<file path="src/rtl/melody_sequencer_if.sv">
// Bus between the melody sequencer, its controller, the score ROM and the tone divider.
interface melody_sequencer_if #(
  parameter int AW = 8
);
  // start/stop are single-cycle pulses, pause/loop_en are levels; rom_data answers rom_addr one clk later.
  logic          start;
  logic          stop;
  logic          pause;
  logic          loop_en;
  logic [AW-1:0] rom_addr;
  logic [19:0]   rom_data;
  logic [15:0]   tone_hp;
  logic          tone_en;
  logic          busy;
  logic          done;

  modport master (
    output start, stop, pause, loop_en, rom_data,
    input  rom_addr, tone_hp, tone_en, busy, done
  );

  modport slave (
    input  start, stop, pause, loop_en, rom_data,
    output rom_addr, tone_hp, tone_en, busy, done
  );
endinterface

</file>
<file path="src/rtl/melody_sequencer.sv">
// Walks a {dur, hp} score ROM and drives the buzzer divider note by note, with a silent
// gap after each note, plus start/stop/pause/loop control.
module melody_sequencer #(
  parameter int TICK_DIV = 6250000,
  parameter int GAP_CYC  = 250000,
  parameter int AW       = 8
) (
  input  logic                     clk,
  input  logic                     rst,
  melody_sequencer_if.slave        io_bus,
  output logic [2:0]               o_dbg_state
);
  localparam int PW = (TICK_DIV > 1) ? $clog2(TICK_DIV) : 1;
  localparam int GW = (GAP_CYC > 1) ? $clog2(GAP_CYC) : 1;

  typedef enum logic [2:0] {
    S_IDLE  = 3'd0,
    S_FETCH = 3'd1,
    S_LOAD  = 3'd2,
    S_PLAY  = 3'd3,
    S_GAP   = 3'd4
  } state_t;

  state_t        r_state, w_state_nxt;
  logic [AW-1:0] r_addr, w_addr_nxt;
  logic          r_wrap, w_wrap_nxt;
  logic [15:0]   r_hp, w_hp_nxt;
  logic [3:0]    r_dur, w_dur_nxt;
  logic [PW-1:0] r_presc, w_presc_nxt;
  logic [GW-1:0] r_gap, w_gap_nxt;
  logic [15:0]   r_tone_hp, w_tone_hp_nxt;
  logic          r_tone_en, w_tone_en_nxt;
  logic          r_busy, w_busy_nxt;
  logic          r_done, w_done_nxt;
  logic [3:0]    w_rom_dur;
  logic [15:0]   w_rom_hp;

  assign w_rom_dur = io_bus.rom_data[19:16];
  assign w_rom_hp  = io_bus.rom_data[15:0];

  always_comb begin
    w_state_nxt   = r_state;
    w_addr_nxt    = r_addr;
    w_wrap_nxt    = r_wrap;
    w_hp_nxt      = r_hp;
    w_dur_nxt     = r_dur;
    w_presc_nxt   = r_presc;
    w_gap_nxt     = r_gap;
    w_tone_hp_nxt = r_tone_hp;
    w_tone_en_nxt = r_tone_en;
    w_busy_nxt    = r_busy;
    w_done_nxt    = 1'b0;
    if (io_bus.stop) begin
      w_state_nxt   = S_IDLE;
      w_addr_nxt    = '0;
      w_wrap_nxt    = 1'b0;
      w_dur_nxt     = '0;
      w_presc_nxt   = '0;
      w_gap_nxt     = '0;
      w_tone_hp_nxt = '0;
      w_tone_en_nxt = 1'b0;
      w_busy_nxt    = 1'b0;
    end else begin
      case (r_state)
        S_IDLE: begin
          if (io_bus.start) begin
            w_state_nxt = S_FETCH;
            w_addr_nxt  = '0;
            w_wrap_nxt  = 1'b0;
            w_busy_nxt  = 1'b1;
          end
        end
        S_FETCH: w_state_nxt = S_LOAD;
        S_LOAD: begin
          // r_wrap marks that the last note sat at the top address; treat it as an end marker.
          if (w_rom_dur == 4'd0 || r_wrap) begin
            if (io_bus.loop_en && (r_addr != '0 || r_wrap)) begin
              w_state_nxt = S_FETCH;
              w_addr_nxt  = '0;
              w_wrap_nxt  = 1'b0;
            end else begin
              w_state_nxt = S_IDLE;
              w_done_nxt  = 1'b1;
              w_busy_nxt  = 1'b0;
            end
          end else begin
            w_state_nxt   = S_PLAY;
            w_hp_nxt      = w_rom_hp;
            w_dur_nxt     = w_rom_dur;
            w_tone_hp_nxt = w_rom_hp;
            w_tone_en_nxt = (w_rom_hp != 16'd0);
            w_presc_nxt   = '0;
          end
        end
        S_PLAY: begin
          if (io_bus.pause) begin
            w_tone_hp_nxt = '0;
            w_tone_en_nxt = 1'b0;
          end else begin
            w_tone_hp_nxt = r_hp;
            w_tone_en_nxt = (r_hp != 16'd0);
            if (r_presc == PW'(TICK_DIV - 1)) begin
              w_presc_nxt = '0;
              if (r_dur == 4'd1) begin
                w_dur_nxt     = '0;
                w_tone_hp_nxt = '0;
                w_tone_en_nxt = 1'b0;
                if (GAP_CYC > 0) begin
                  w_state_nxt = S_GAP;
                  w_gap_nxt   = '0;
                end else begin
                  w_state_nxt = S_FETCH;
                  w_addr_nxt  = r_addr + AW'(1);
                  w_wrap_nxt  = &r_addr;
                end
              end else begin
                w_dur_nxt = r_dur - 4'd1;
              end
            end else begin
              w_presc_nxt = r_presc + PW'(1);
            end
          end
        end
        S_GAP: begin
          if (!io_bus.pause) begin
            if (r_gap == GW'(GAP_CYC - 1)) begin
              w_state_nxt = S_FETCH;
              w_gap_nxt   = '0;
              w_addr_nxt  = r_addr + AW'(1);
              w_wrap_nxt  = &r_addr;
            end else begin
              w_gap_nxt = r_gap + GW'(1);
            end
          end
        end
        default: w_state_nxt = S_IDLE;
      endcase
    end
  end

  always_ff @(posedge clk or posedge rst) begin
    if (rst) begin
      r_state   <= S_IDLE;
      r_addr    <= '0;
      r_wrap    <= 1'b0;
      r_hp      <= '0;
      r_dur     <= '0;
      r_presc   <= '0;
      r_gap     <= '0;
      r_tone_hp <= '0;
      r_tone_en <= 1'b0;
      r_busy    <= 1'b0;
      r_done    <= 1'b0;
    end else begin
      r_state   <= w_state_nxt;
      r_addr    <= w_addr_nxt;
      r_wrap    <= w_wrap_nxt;
      r_hp      <= w_hp_nxt;
      r_dur     <= w_dur_nxt;
      r_presc   <= w_presc_nxt;
      r_gap     <= w_gap_nxt;
      r_tone_hp <= w_tone_hp_nxt;
      r_tone_en <= w_tone_en_nxt;
      r_busy    <= w_busy_nxt;
      r_done    <= w_done_nxt;
    end
  end

  assign io_bus.rom_addr = r_addr;
  assign io_bus.tone_hp  = r_tone_hp;
  assign io_bus.tone_en  = r_tone_en;
  assign io_bus.busy     = r_busy;
  assign io_bus.done     = r_done;
  assign o_dbg_state     = r_state;
endmodule

</file>
<file path="src/flat_wrapper.sv">
// flat-port wrapper written by rule: the top's interface ports become plain ports
module melody_sequencer_flat 
#(
  parameter int TICK_DIV = 6250000,
  parameter int GAP_CYC  = 250000,
  parameter int AW       = 8
)
  (clk, rst, o_dbg_state, io_bus_start, io_bus_stop, io_bus_pause, io_bus_loop_en, io_bus_rom_data, io_bus_rom_addr, io_bus_tone_hp, io_bus_tone_en, io_bus_busy, io_bus_done);
  melody_sequencer_if #(.AW(AW)) io_bus_i ();
  input  logic clk;
  input  logic rst;
  output logic [2:0] o_dbg_state;
  input wire logic [$bits(io_bus_i.start)-1:0] io_bus_start;
  input wire logic [$bits(io_bus_i.stop)-1:0] io_bus_stop;
  input wire logic [$bits(io_bus_i.pause)-1:0] io_bus_pause;
  input wire logic [$bits(io_bus_i.loop_en)-1:0] io_bus_loop_en;
  input wire logic [$bits(io_bus_i.rom_data)-1:0] io_bus_rom_data;
  output wire logic [$bits(io_bus_i.rom_addr)-1:0] io_bus_rom_addr;
  output wire logic [$bits(io_bus_i.tone_hp)-1:0] io_bus_tone_hp;
  output wire logic [$bits(io_bus_i.tone_en)-1:0] io_bus_tone_en;
  output wire logic [$bits(io_bus_i.busy)-1:0] io_bus_busy;
  output wire logic [$bits(io_bus_i.done)-1:0] io_bus_done;
  assign io_bus_i.start = io_bus_start;
  assign io_bus_i.stop = io_bus_stop;
  assign io_bus_i.pause = io_bus_pause;
  assign io_bus_i.loop_en = io_bus_loop_en;
  assign io_bus_i.rom_data = io_bus_rom_data;
  assign io_bus_rom_addr = io_bus_i.rom_addr;
  assign io_bus_tone_hp = io_bus_i.tone_hp;
  assign io_bus_tone_en = io_bus_i.tone_en;
  assign io_bus_busy = io_bus_i.busy;
  assign io_bus_done = io_bus_i.done;
  melody_sequencer #(.TICK_DIV(TICK_DIV), .GAP_CYC(GAP_CYC), .AW(AW)) u_core (.clk(clk), .rst(rst), .io_bus(io_bus_i), .o_dbg_state(o_dbg_state));
endmodule
</file>
<file path="config.mk">
export PLATFORM = asap7
export DESIGN_NAME = melody_sequencer_flat
export DESIGN_NICKNAME = d
export VERILOG_FILES = /design/src/rtl/melody_sequencer_if.sv /design/src/rtl/melody_sequencer.sv /design/src/flat_wrapper.sv
export SDC_FILE = /design/constraint.sdc
export NUM_CORES = 1
export LEC_CHECK = 0
export BUFFER_PORTS_ARGS = -buffer_cell BUFx2_ASAP7_75t_R
export CAP_MARGIN = 10
export CORE_MARGIN = 1.5
export CORE_UTILIZATION = 59
export CORNER = BC
export DETAILED_ROUTE_END_ITERATION = 7
export HOLD_SLACK_MARGIN = 12.0
export PLACE_DENSITY = 0.87
export SYNTH_ARGS = -nofsm -noshare
export SYNTH_HDL_FRONTEND = slang
export SYNTH_SLANG_ARGS = --single-unit
export TNS_END_PERCENT = 10
</file>
<file path="constraint.sdc">
# times in ps, capacitances in fF
create_clock -name clk -period 390 [get_ports clk]
set_input_delay 39 -clock clk [delete_from_list [all_inputs] [get_ports clk]]
set_output_delay 39 -clock clk [all_outputs]
set_load 2 [all_outputs]
</file>
* Word-level counts from Yosys, hierarchy flattened
Index checks and enable logic that the tools add are counted.
** Storage, ports and cells
- Bits in latches :: 0
- Memories :: 0
- Bits in registers :: 92
- Memory bits (read-only) :: 0
- Memory bits (writable) :: 0
- Logic and storage cells :: 118
** Cells by class
- Add/subtract/negate cells :: 4
- Reduce and logical (&&, ||, !) cells :: 21
- $lt $le $gt $ge :: 0
- Div/mod/pow operators :: 0
- Muxes and demuxes :: 63
- Bitwise gates (word level) :: 2
- Multiply operators :: 0
- Eq/ne operators :: 17
- Shift operators :: 0
** Operators with widths (number)
- $mux 18 :: 6
- $mux 23 :: 4
- $mux 16 :: 5
- $mux 8 :: 6
- $pmux 23 s2 :: 1
- $pmux 18 s2 :: 1
- $pmux 16 s2 :: 1
- $reduce_bool 16->1 :: 2
- $pmux 8 s3 :: 1
- $add 23x1->23 const B :: 1
- $eq 23x23->1 const B :: 1
- $mux 3 :: 7
- $mux 1 :: 20
- $mux 4 :: 5
- $add 18x1->18 const B :: 1
- $eq 18x18->1 const B :: 1
- $ne 3x2->1 const B :: 5
- $ne 3x3->1 const B :: 5
- $pmux 3 s5 :: 1
- $reduce_and 6->1 :: 2
- $reduce_bool 3->1 :: 3
- $add 8x1->8 const B :: 1
- $pmux 4 s2 :: 1
- $reduce_and 4->1 :: 2
- other kinds (19) :: 24

* Logic depth before layout (Yosys ltp)
Gate-level depths: netlist of run 1.
- Depth in word-level cells :: 7
- Depth in mapped cells :: 9

* Worst setup path before layout of run 1
No wires, ideal clock.
- Path type :: register -> register
- Start :: register u_core.r_presc[0]
- End :: register u_core.r_gap[3]
- Setup slack :: 147.9 ps
- Arrival :: 227.4 ps
- Path buffers :: 2
- Cell stages (with the launch flop) :: 9
- Library setup time :: 14.7 ps
- Cells stage by stage :: DFFASRHQNx1 -> OR4x1 -> BUFx3 -> OR3x1 -> OR5x1 -> NAND2x2 -> BUFx3 -> AO31x2 -> AO22x2
** On the way
- Word-level cells in the longest chain between the ends :: 3
** Ends and longest elaborated chain
- start, declared :: RTL line melody_sequencer.sv:29 : logic [PW-1:0] r_presc, w_presc_nxt;
- start signal, assigned :: RTL line melody_sequencer.sv:160 : r_presc <= w_presc_nxt;
- $eq 23x23->1 :: RTL line melody_sequencer.sv:102 : if (r_presc == PW'(TICK_DIV - 1)) begin
- $ne 3x2->1 (no source line)
- $reduce_and 5->1 (no source line)
- end signal, assigned :: RTL line melody_sequencer.sv:161 : r_gap <= w_gap_nxt;
- end, declared :: RTL line melody_sequencer.sv:30 : logic [GW-1:0] r_gap, w_gap_nxt;
No other way between the ends.
A chain may end at the register's enable or synchronous reset.

* Worst setup path in the final report of run 1
- Start :: register u_core.r_presc[0]
- End :: register u_core.r_state[2] (netlist: u_core.o_dbg_state[2])
** On the way
- Word-level cells in the longest chain between the ends :: 3
** Ends and longest elaborated chain
- $eq 23x23->1 :: RTL line melody_sequencer.sv:102
- $ne 3x2->1 (no source line)
- $reduce_and 6->1 (no source line)
- end signal, assigned :: RTL line melody_sequencer.sv:155 : r_state <= w_state_nxt;
- end, declared :: RTL line melody_sequencer.sv:24 : state_t r_state, w_state_nxt;
No other way between the ends.

==> results.ini, run 1 <==
[timing]
period_needed_ps = 288
grt_setup_unrepaired = no
worstMarginPinSlew_ps = 111
hold_viol = 0
finalCritPeriodShare = 0.738
timing.hold.ws_ps = 14.3
fin_setup_tns_ps = 0
drv_slew = 0
slew_headroom = 0.653
setup-violations-final = 0
timing.fmax_mhz = 3470
finalClockSkew_ps = 5.27
fin_ws_ps = 102

[logic_synthesis]
synth_ff_type = DFFASRHQNx1
synth_comb_area_leader = simple AND/OR/NAND/NOR gates
synth_cell_type_count = 41
yosys.area.top_type = DFFASRHQNx1
synth_top_area_frac = 0.437
syn_inst = 549
synth_seq_cells = 92
yosys_warnings = 1
synthXorXnorAreaFrac = 0.0241
syn-cell-area_um2 = 79.7
synth_simple_gate_area_frac = 0.244
synth-compound-area-share = 0.221
synth_commonest_cells = DFFASRHQNx1, INVx1, OR3x1, NAND2x1, AND3x1
synth.most_common_cell = DFFASRHQNx1
synth.area.top_cells = DFFASRHQNx1, OR3x1, AOI21x1, NAND2x1, INVx1
async_flop_share = 1.00
seq_area_frac_synth = 0.437
avgSynthCellArea_um2 = 0.145
synth_fa_ha_area_frac = 0

[final_layout]
final_area_um2 = 91.5
multi_input_area_um2 = 39.0
drive_gt1_frac = 0.288
fin_util = 0.695
fill_cells = 624
fin_nets = 726
final_cells = 789
regArea_um2 = 34.9
antennaDiodeCount = 0
area_growth_syn_to_layout_pct = 14.7

[global_route]
grtUsageTotal = 0.0891
grt_pass1_wl_mm = 2.51
gr-total-overflow = 0
grt_max_degree = 64
grt_pass1_vias = 5308

[routing]
m3_length_um = 792
dr_wl_m4_um = 189
wl_per_cell_um = 1.98
route.detailed.drc = 0
first_pass_iters = 4
routed_wl_mm = 1.56
drtIter0Drc = 174
via_per_inst = 7.52
vias = 5932
m2_length_um = 535
ant_nets = 0

[critical_path]
start_kind = flip-flop
crit_fanout = 37
cp_data_arrival_time_ps = 327
crit_path_end_kind = flip-flop
worstSetupPathType = reg2reg
required_ps = 429

[clock_tree]
cts_tree = done
ctsResizeCount = 0
h-tree-depth = 3
clkSinkCount = 92
cts_made_buffers = 9
clockBufferDepth = 2
clock-root-buffer = BUFx4
clkLatencyLatePin_ps = 52
clkTransAtPathRegs_ps = 22

[floorplanning]
core-area_um2 = 132
pin_count = 56
die_h_um = 14.6
die_x_um = 14.6
rows = 42
dieArea_um2 = 214
initial_utilization = 0.606

[power]
totalPowerFinal_mw = 1.22
power_frac_seq = 0.401
leakage_nw = 41.4
p_int_uw = 712
ir_worst_vdd_v = 0.00520
powerDensity_mw_per_mm2 = 13300
clockPowerShare = 0.185
combPwrFrac = 0.414
switchingPower_uw = 508
swShare = 0.416

[placement]
port_buffers = 55
routabilityCongestion = 0.541
dpl.cell_count = 750
dp_slack_ps = 114
dp_hpwl_mm = 1.11
place_area_um2 = 87.6

[status]
run_status = completed

[worst_hold_path]
hp-class = in2async

[run]
cap_violations = 0

[placed cells by master (no fill, tap or decap), types with 4 or more instances in the layout]
master	Yosys	final
AND2x2	19	19
AND3x1	29	29
AND4x1	10	10
AO21x1	14	14
AOI21x1	26	26
AOI22x1	18	18
BUFx2	19	78
BUFx4	0	9
DFFASRHQNx1	92	92
INVx1	61	60
NAND2x1	34	34
NOR2x1	14	14
NOR3x1	4	4
OA211x2	19	19
OA21x2	25	25
OAI21x1	21	21
OAI22x1	12	12
OR2x2	11	11
OR3x1	39	39
OR4x1	18	18
OR4x2	4	4
OR5x1	8	8
TIEHIx1	1	92
XNOR2x2	7	7
XOR2x2	5	5
[worst max-delay path, stage by stage, from the launching register on]
cell and delay [ps]:
DFFASRHQNx1 55, OR4x1 48, OR3x1 29, OR5x1 39, NAND2x2 44, AND4x1 35, AO21x1 13
[logic make-up (layout without fill, tap and decap cells)]
kind of cell,after synthesis,in the layout
AO/OA/AOI/OAI,146,146
XOR/XNOR,12,12
buffers and inverters,95,160
flip-flops,92,92
other,1,92
AND/OR/NAND/NOR,203,203
[per-layer routing]
layer / vias to the layer above / part of all wire / global-route usage
M4: 44 / 0.12 / 0.0296
M3: 464 / 0.51 / 0.179
M6: 0 / 0 / 0
M2: 3271 / 0.34 / 0.205
M1: 2153 / - / -
M5: 0 / 0.027 / 0.0229
M7: - / 0 / 0
[sequential cells by signal (all words and copies together) (netlist names)]
name,cells
u_core.r_dur,4
u_core.r_presc,23
u_core.io_bus.rom_addr,8
u_core.r_hp,16
u_core.io_bus.tone_hp,16
u_core.io_bus.busy,1
u_core.io_bus.tone_en,1
u_core.r_wrap,1
u_core.io_bus.done,1
u_core.o_dbg_state,3
u_core.r_gap,18
[cell type report]
type | instances | area share
multi-input cells | 361 | 0.427
tie cells | 92 | 0.0440
repair buffers | 81 | 0.0663
inverters | 63 | 0.0309
flip-flops and latches | 92 | 0.381
clock buffers | 10 | 0.0126
well taps | 84 | 0.0268
clock inverters | 6 | 0.0115
[timing repair]
item | in CTS | in global routing
hold endpoints to repair | 64 | 2
setup buffers | 0 | 0
hold buffers | 21 | 2
[power by group through the flow]
stage / logic [mW] / registers (mW) / clock network, mW
finish: 0.505 / 0.489 / 0.225
global placement: 0.489 / 0.494 / 0
CTS: 0.502 / 0.488 / 0.227
global route: 0.528 / 0.494 / 0.237
floorplan: 0.446 / 0.474 / 0
detailed placement: 0.496 / 0.498 / 0
[final timing paths]
check | start | slack [ps] | to | cells after the start
setup / recovery | u_core.r_presc[0] | 102 | u_core.o_dbg_state[2] | 6
hold / removal | rst | 14 | u_core.io_bus.tone_hp[1] | 3
hold reg to reg | u_core.io_bus.tone_hp[0] | 38 | u_core.io_bus.tone_hp[0] | 1
setup reg to reg | u_core.r_presc[0] | 102 | u_core.o_dbg_state[2] | 6
min in group clk | io_bus_rom_data[0] | 15 | u_core.r_hp[0] | 3
max in group asynchronous | rst | 284 | u_core.r_presc[15] | 4
Note: power is estimated with default switching activity, not from simulation.
==> run 2: changes to the inputs <==
--- a/config.mk
+++ b/config.mk
@@ -5,6 +5,7 @@
 export SDC_FILE = /design/constraint.sdc
 export NUM_CORES = 1
 export LEC_CHECK = 0
+export ABC_AREA = 1
 export BUFFER_PORTS_ARGS = -buffer_cell BUFx2_ASAP7_75t_R
 export CAP_MARGIN = 10
 export CORE_MARGIN = 1.5
@@ -12,7 +13,7 @@
 export CORNER = BC
 export DETAILED_ROUTE_END_ITERATION = 7
 export HOLD_SLACK_MARGIN = 12.0
-export PLACE_DENSITY = 0.87
+export PLACE_DENSITY = 0.86
 export SYNTH_ARGS = -nofsm -noshare
 export SYNTH_HDL_FRONTEND = slang
 export SYNTH_SLANG_ARGS = --single-unit
==> constraint.sdc (replaced) <==
# times in ps, capacitances in fF
create_clock -name clk -period 290 [get_ports clk]
set_input_delay 29 -clock clk [delete_from_list [all_inputs] [get_ports clk]]
set_output_delay 29 -clock clk [all_outputs]
set_load 2 [all_outputs]
==> run 2 against run 1 <==
  * First-iteration DRC count fell by 32%
  * Setup slack got worse by 75 ps
  * Worst hold slack improved by 0.096 ps
  * Clock power rose by 34%
  * Critical path type unchanged
  * Fmax rose by 9.4%
==> results.ini, run 2 <==
[status]
run_status = completed

[final_layout]
largest_reg_flops = 23
drive_gt1_frac = 0.237
area_growth_syn_to_layout_pct = 14.2
top_regs = u_core.r_presc: 23 flops, u_core.r_gap: 18 flops
top_register = u_core.r_presc
fin_util = 0.688
fill_cells = 837
layout_common_cells = INVx1, NAND2x1, DFFASRHQNx1, TIEHIx1, NOR2x1
fin_nets = 944
antennaDiodeCount = 0
layout_commonest_cell = INVx1

[clock_tree]
clock-root-buffer = BUFx4
clkSinkCount = 92
clkTransAtPathRegs_ps = 21
clkLatencyLatePin_ps = 51
ctsResizeCount = 0
clockBufferDepth = 2
cts_made_buffers = 9
h-tree-depth = 3
cts_tree = done

[power]
powerDensity_mw_per_mm2 = 14100
ir_worst_vdd_v = 0.00393
leakage_nw = 52.9

[critical_path]
cpPeakStageDelay_ps = 58
crit_buf_inv = 3
crit_path_end_kind = flip-flop
cpMostUsedCell = NAND2x1
start_kind = flip-flop
r2r_end = u_core.io_bus.tone_hp[10]
r2r_setup_slack_ps = 27
cp_data_arrival_time_ps = 299
required_ps = 326
cpMaxStageDelayCell = DFFASRHQNx1
crit_fanout = 21
crit_family = buffers and inverters
crit_chain = INVx2 > NOR2x1 > AND2x4 > NAND2x1 > NAND2x1 > BUFx3 > INVx1 > OA21x2 > AOI21x1
reg2reg_from = u_core.o_dbg_state[2]
reg2regPathDepth = 9
worstSetupPathType = reg2reg

[timing]
hold_viol = 0
finalClockSkew_ps = 4.57
grt_setup_unrepaired = no
setup-violations-final = 0
slew_headroom = 0.500
drv_slew = 0
finalCritPeriodShare = 0.907
timing.fmax_mhz = 3800
period_needed_ps = 263
fin_setup_tns_ps = 0
worstMarginPinSlew_ps = 160

[placement]
dp_hpwl_mm = 1.26
routabilityCongestion = 0.561
port_buffers = 55

[floorplanning]
pin_count = 56
die_x_um = 15.6
initial_utilization = 0.603
core-area_um2 = 156
die_h_um = 15.6
dieArea_um2 = 244
rows = 46

[worst_hold_path]
hp-class = in2reg
whs_path_depth = 5
hold_start = io_bus_loop_en
hold_end = u_core.io_bus.done

[routing]
drtIter0Drc = 118
routed_wl_mm = 1.72
ant_nets = 0
first_pass_iters = 5
vias = 6619
wl_per_cell_um = 1.69
via_per_inst = 6.52
route.detailed.drc = 0

[logic_synthesis]
syn_inst = 749
async_flop_share = 1.00
yosys.area.top_type = DFFASRHQNx1
synth_commonest_cells = INVx1, NAND2x1, DFFASRHQNx1, NOR2x1, OAI21x1
seq_area_frac_synth = 0.370
avgSynthCellArea_um2 = 0.126
synth_seq_cells = 92
syn-cell-area_um2 = 94.2
synth_cell_type_count = 34
synth.most_common_cell = INVx1
synth_ff_type = DFFASRHQNx1
synth.area.top_cells = DFFASRHQNx1, NAND2x1, OAI21x1, NOR2x1, INVx1
yosys_warnings = 1
synth_top_area_frac = 0.370

[run]
cap_violations = 0

[global_route]
grt_pass1_wl_mm = 2.86
grtUsageTotal = 0.0881
grt_pass1_vias = 6098
gr-total-overflow = 0
grt_max_degree = 66

## run 2: power breakdown
group	switching, mW	total, mW	leakage (nW)	internal, mW
registers	0.0775	0.553	9.74	0.475
logic	0.400	0.664	41.8	0.265
clock network	0.175	0.302	1.40	0.127
total	0.652	1.52	52.9	0.867
## run 2: metrics by stage
stage	total power [mW]	area [um^2]	hold WS (ps)	cells	worst slack, ps
after floorplan	1.12	98.2	34.6	840	60.7
after detailed placement	1.22	104	40.6	975	31.2
after global placement	1.22	104	39.2	975	33.0
after CTS	1.52	108	12.3	1015	27.7
after global routing	1.57	108	13.1	1015	16.1
final	1.52	108	14.4	1015	27.0
## run 2: repair_timing
action / in CTS / in global routing
setup buffers: 0 / 0
hold buffers: 24 / 0
endpoints found under the hold margin: 64 / 0
endpoints found under the setup margin: 0 / 0
## run 2: worst register-to-register path: cells and delay by family, from the launching register on
kind | cells | stage delay, ps
buf+inv | 3 | 96
compound gates | 2 | 37
simple gates | 4 | 59
flops | 1 | 58
## run 2: kinds of logic after synthesis
group | count (synthesis) | synth area share
AOI/OAI and AO/OA | 161 | 0.188
other | 1 | 0.000464
DFF | 92 | 0.370
and+or+nand+nor | 321 | 0.328
xor gates and xnor gates | 17 | 0.0289
buffers and inverters | 157 | 0.0842
## run 2: area by class of cell
type,count,area (um^2),area share
clock buffer,12,1.40,0.0130
clock inverter,4,0.379,0.00352
inverter,136,6.18,0.0575
multi-input combinational,499,51.4,0.477
sequential,92,34.9,0.324
tap,92,2.68,0.0249
tie,92,4.02,0.0374
timing repair buffer,88,6.66,0.0619
## run 2: how the worst max path moves through the flow
stage	startpoint	end	cells after the start
after detailed placement	u_core.o_dbg_state[2]	u_core.io_bus.tone_hp[6]	9
after global routing	u_core.o_dbg_state[2]	u_core.io_bus.tone_hp[8]	9
after floorplan	u_core.o_dbg_state[0]	u_core.r_gap[0]	11
final	u_core.o_dbg_state[2]	u_core.io_bus.tone_hp[10]	9
after global placement	u_core.o_dbg_state[2]	u_core.io_bus.tone_hp[5]	9
after CTS	u_core.o_dbg_state[2]	u_core.io_bus.tone_hp[8]	9
## run 2: per-layer routing
layer	wire, um	up-vias	GRT usage
M1	-	2600	-
M2	623	3611	0.199
M3	874	372	0.180
M4	185	36	0.0289
M5	35	0	0.0211
M6	0	0	0
M7	0	-	0
==> run 3: changes to the inputs <==
--- a/config.mk
+++ b/config.mk
@@ -8,12 +8,14 @@
 export ABC_AREA = 1
 export BUFFER_PORTS_ARGS = -buffer_cell BUFx2_ASAP7_75t_R
 export CAP_MARGIN = 10
+export CELL_PAD_IN_SITES_DETAIL_PLACEMENT = 1
+export CELL_PAD_IN_SITES_GLOBAL_PLACEMENT = 2
 export CORE_MARGIN = 1.5
-export CORE_UTILIZATION = 59
+export CORE_UTILIZATION = 40
 export CORNER = BC
 export DETAILED_ROUTE_END_ITERATION = 7
 export HOLD_SLACK_MARGIN = 12.0
-export PLACE_DENSITY = 0.86
+export PLACE_DENSITY = 0.88
 export SYNTH_ARGS = -nofsm -noshare
 export SYNTH_HDL_FRONTEND = slang
 export SYNTH_SLANG_ARGS = --single-unit
==> run 3 against run 2 <==
  * Sequential power hardly changed
  * Die area is 38% higher
  * Final cell count is 2.3% higher
  * Global-route usage is 1.6 points lower
  * Final area is 0.69% higher
  * First-iteration DRC count is 4.2% lower
  * Non-clock buffer count is 3 higher
  * Largest power group unchanged
==> results.ini, run 3 (synthesis gave the netlist of run 2 again) <==
[final_layout]
fin_nets = 947
fin_util = 0.469
largest_reg_flops = 23
fill_cells = 1650
top_register = u_core.r_presc
layout_common_cells = INVx1, NAND2x1, DFFASRHQNx1, TIEHIx1
drive_gt1_frac = 0.240
multi_input_area_um2 = 51.4
final_cells = 1038
layout_commonest_cell = INVx1
area_growth_syn_to_layout_pct = 15.0
top_regs = u_core.r_presc: 23 flops, u_core.r_gap: 18 flops
antennaDiodeCount = 0
regArea_um2 = 34.9

[floorplanning]
die_h_um = 18.3
core-area_um2 = 231
die_x_um = 18.3
rows = 56
initial_utilization = 0.408
pin_count = 56
dieArea_um2 = 337

[critical_path]
cpMaxStageDelayCell = DFFASRHQNx1
cp_data_arrival_time_ps = 307
start_kind = flip-flop
worstSetupPathType = reg2reg
crit_family = simple AND/OR/NAND/NOR gates
cpMostUsedCell = NOR2x2
crit_chain = INVx4 > NAND2x2 > NOR2x2 > NAND2x2 > NOR2x2 > NOR2x2 > INVx2 > BUFx3 > NAND2x1 > OAI21x1
crit_fanout = 14
crit_buf_inv = 3
crit_path_end_kind = flip-flop
required_ps = 336
cpPeakStageDelay_ps = 55

[power]
swShare = 0.431
switchingPower_uw = 657
p_int_uw = 867
clockPowerShare = 0.198
combPwrFrac = 0.439
leakage_nw = 53.0
power_frac_seq = 0.362
totalPowerFinal_mw = 1.52
powerDensity_mw_per_mm2 = 14100
ir_worst_vdd_v = 0.00366

[clock_tree]
clock-root-buffer = BUFx4
clkLatencyLatePin_ps = 50
clkTransAtPathRegs_ps = 22
cts_made_buffers = 9
clkSinkCount = 92
h-tree-depth = 3
ctsResizeCount = 0
clockBufferDepth = 2
cts_tree = done

[worst_hold_path]
hp-class = in2reg

[timing]
worstMarginPinSlew_ps = 99.4
fin_setup_tns_ps = 0
period_needed_ps = 261
finalCritPeriodShare = 0.900
setup-violations-final = 0
finalClockSkew_ps = 4.15
hold_viol = 0
timing.fmax_mhz = 3830
grt_setup_unrepaired = no
drv_slew = 0
slew_headroom = 0.689

[global_route]
grt_pass1_wl_mm = 3.20
grt_max_degree = 49
grt_pass1_vias = 6385
grtUsageTotal = 0.0719
gr-total-overflow = 0

[routing]
top_layer = M5
via_per_inst = 6.39
vias = 6629
m2_length_um = 819
route.detailed.drc = 0
dr_wl_m4_um = 118
routed_wl_mm = 1.95
m3_length_um = 968
first_pass_iters = 4
ant_nets = 0
wl_per_cell_um = 1.88
drtIter0Drc = 113

[placement]
port_buffers = 55
dpl.cell_count = 997
routabilityCongestion = 0.544
dp_hpwl_mm = 1.46

[run]
cap_violations = 0

[status]
run_status = completed

==> run 3: cell count changes in the layout (fill, tap and decap cells not counted), sizes merged <==
| cell | change |
|---|---|
| BUF | +3 |
==> run 3: layer usage <==
metal  up-vias  track usage
M7           -            0
M6           0            0
M5           0       0.0185
M4          38       0.0183
M3         216        0.145
M2        3769        0.168
M1        2606            -
==> run 3: worst reg2reg max path, stage by stage, from the launching register on <==
cell and delay [ps]:
DFFASRHQNx1 55, INVx4 14, NAND2x2 13, NOR2x2 16, NAND2x2 24, NOR2x2 19, NOR2x2 28, INVx2 33
BUFx3 31, NAND2x1 15, OAI21x1 9
==> run 3: worst paths after layout <==
kind,from,to,slack [ps],depth (start not counted)
max in group asynchronous,rst,u_core.o_dbg_state[1],185,6
setup / recovery,u_core.o_dbg_state[0],u_core.r_presc[20],29,10
hold reg to reg,u_core.io_bus.busy,u_core.io_bus.busy,39,1
setup reg to reg,u_core.o_dbg_state[0],u_core.r_presc[20],29,10
min in group asynchronous,rst,u_core.r_hp[5],23,5
hold / removal,io_bus_loop_en,u_core.io_bus.done,16,5
==> run 3: cell type report <==
cell class                 count  share of cell area
clock inverter                 4             0.00323
clock buffer                  12              0.0129
sequential                    92               0.322
tap                          112              0.0302
inverter                     136              0.0571
multi-input combinational    499               0.474
tie                           92              0.0372
timing repair buffer          91              0.0633
==> run 3: what timing repair did <==
item	CTS	global route
hold endpoints to repair	58	3
hold buffers	24	1
setup buffers	0	0
==> run 3: power by group through the flow <==
stage	logic [mW]	clock network, mW	registers, mW
floorplan	0.563	0	0.553
global placement	0.664	0	0.565
detailed placement	0.669	0	0.563
CTS	0.676	0.306	0.554
global route	0.708	0.320	0.560
finish	0.669	0.302	0.552
==> run 3: through the flow <==
step                      hold WS [ps]  instance area (um^2)  worst slack (ps)
final                             15.7                   108              29.1
after global routing              13.5                   108              19.1
after CTS                         12.7                   108              31.0
after detailed placement          39.8                   105              34.5
after global placement            39.5                   105              37.7
after floorplan                   34.6                  98.2              60.7
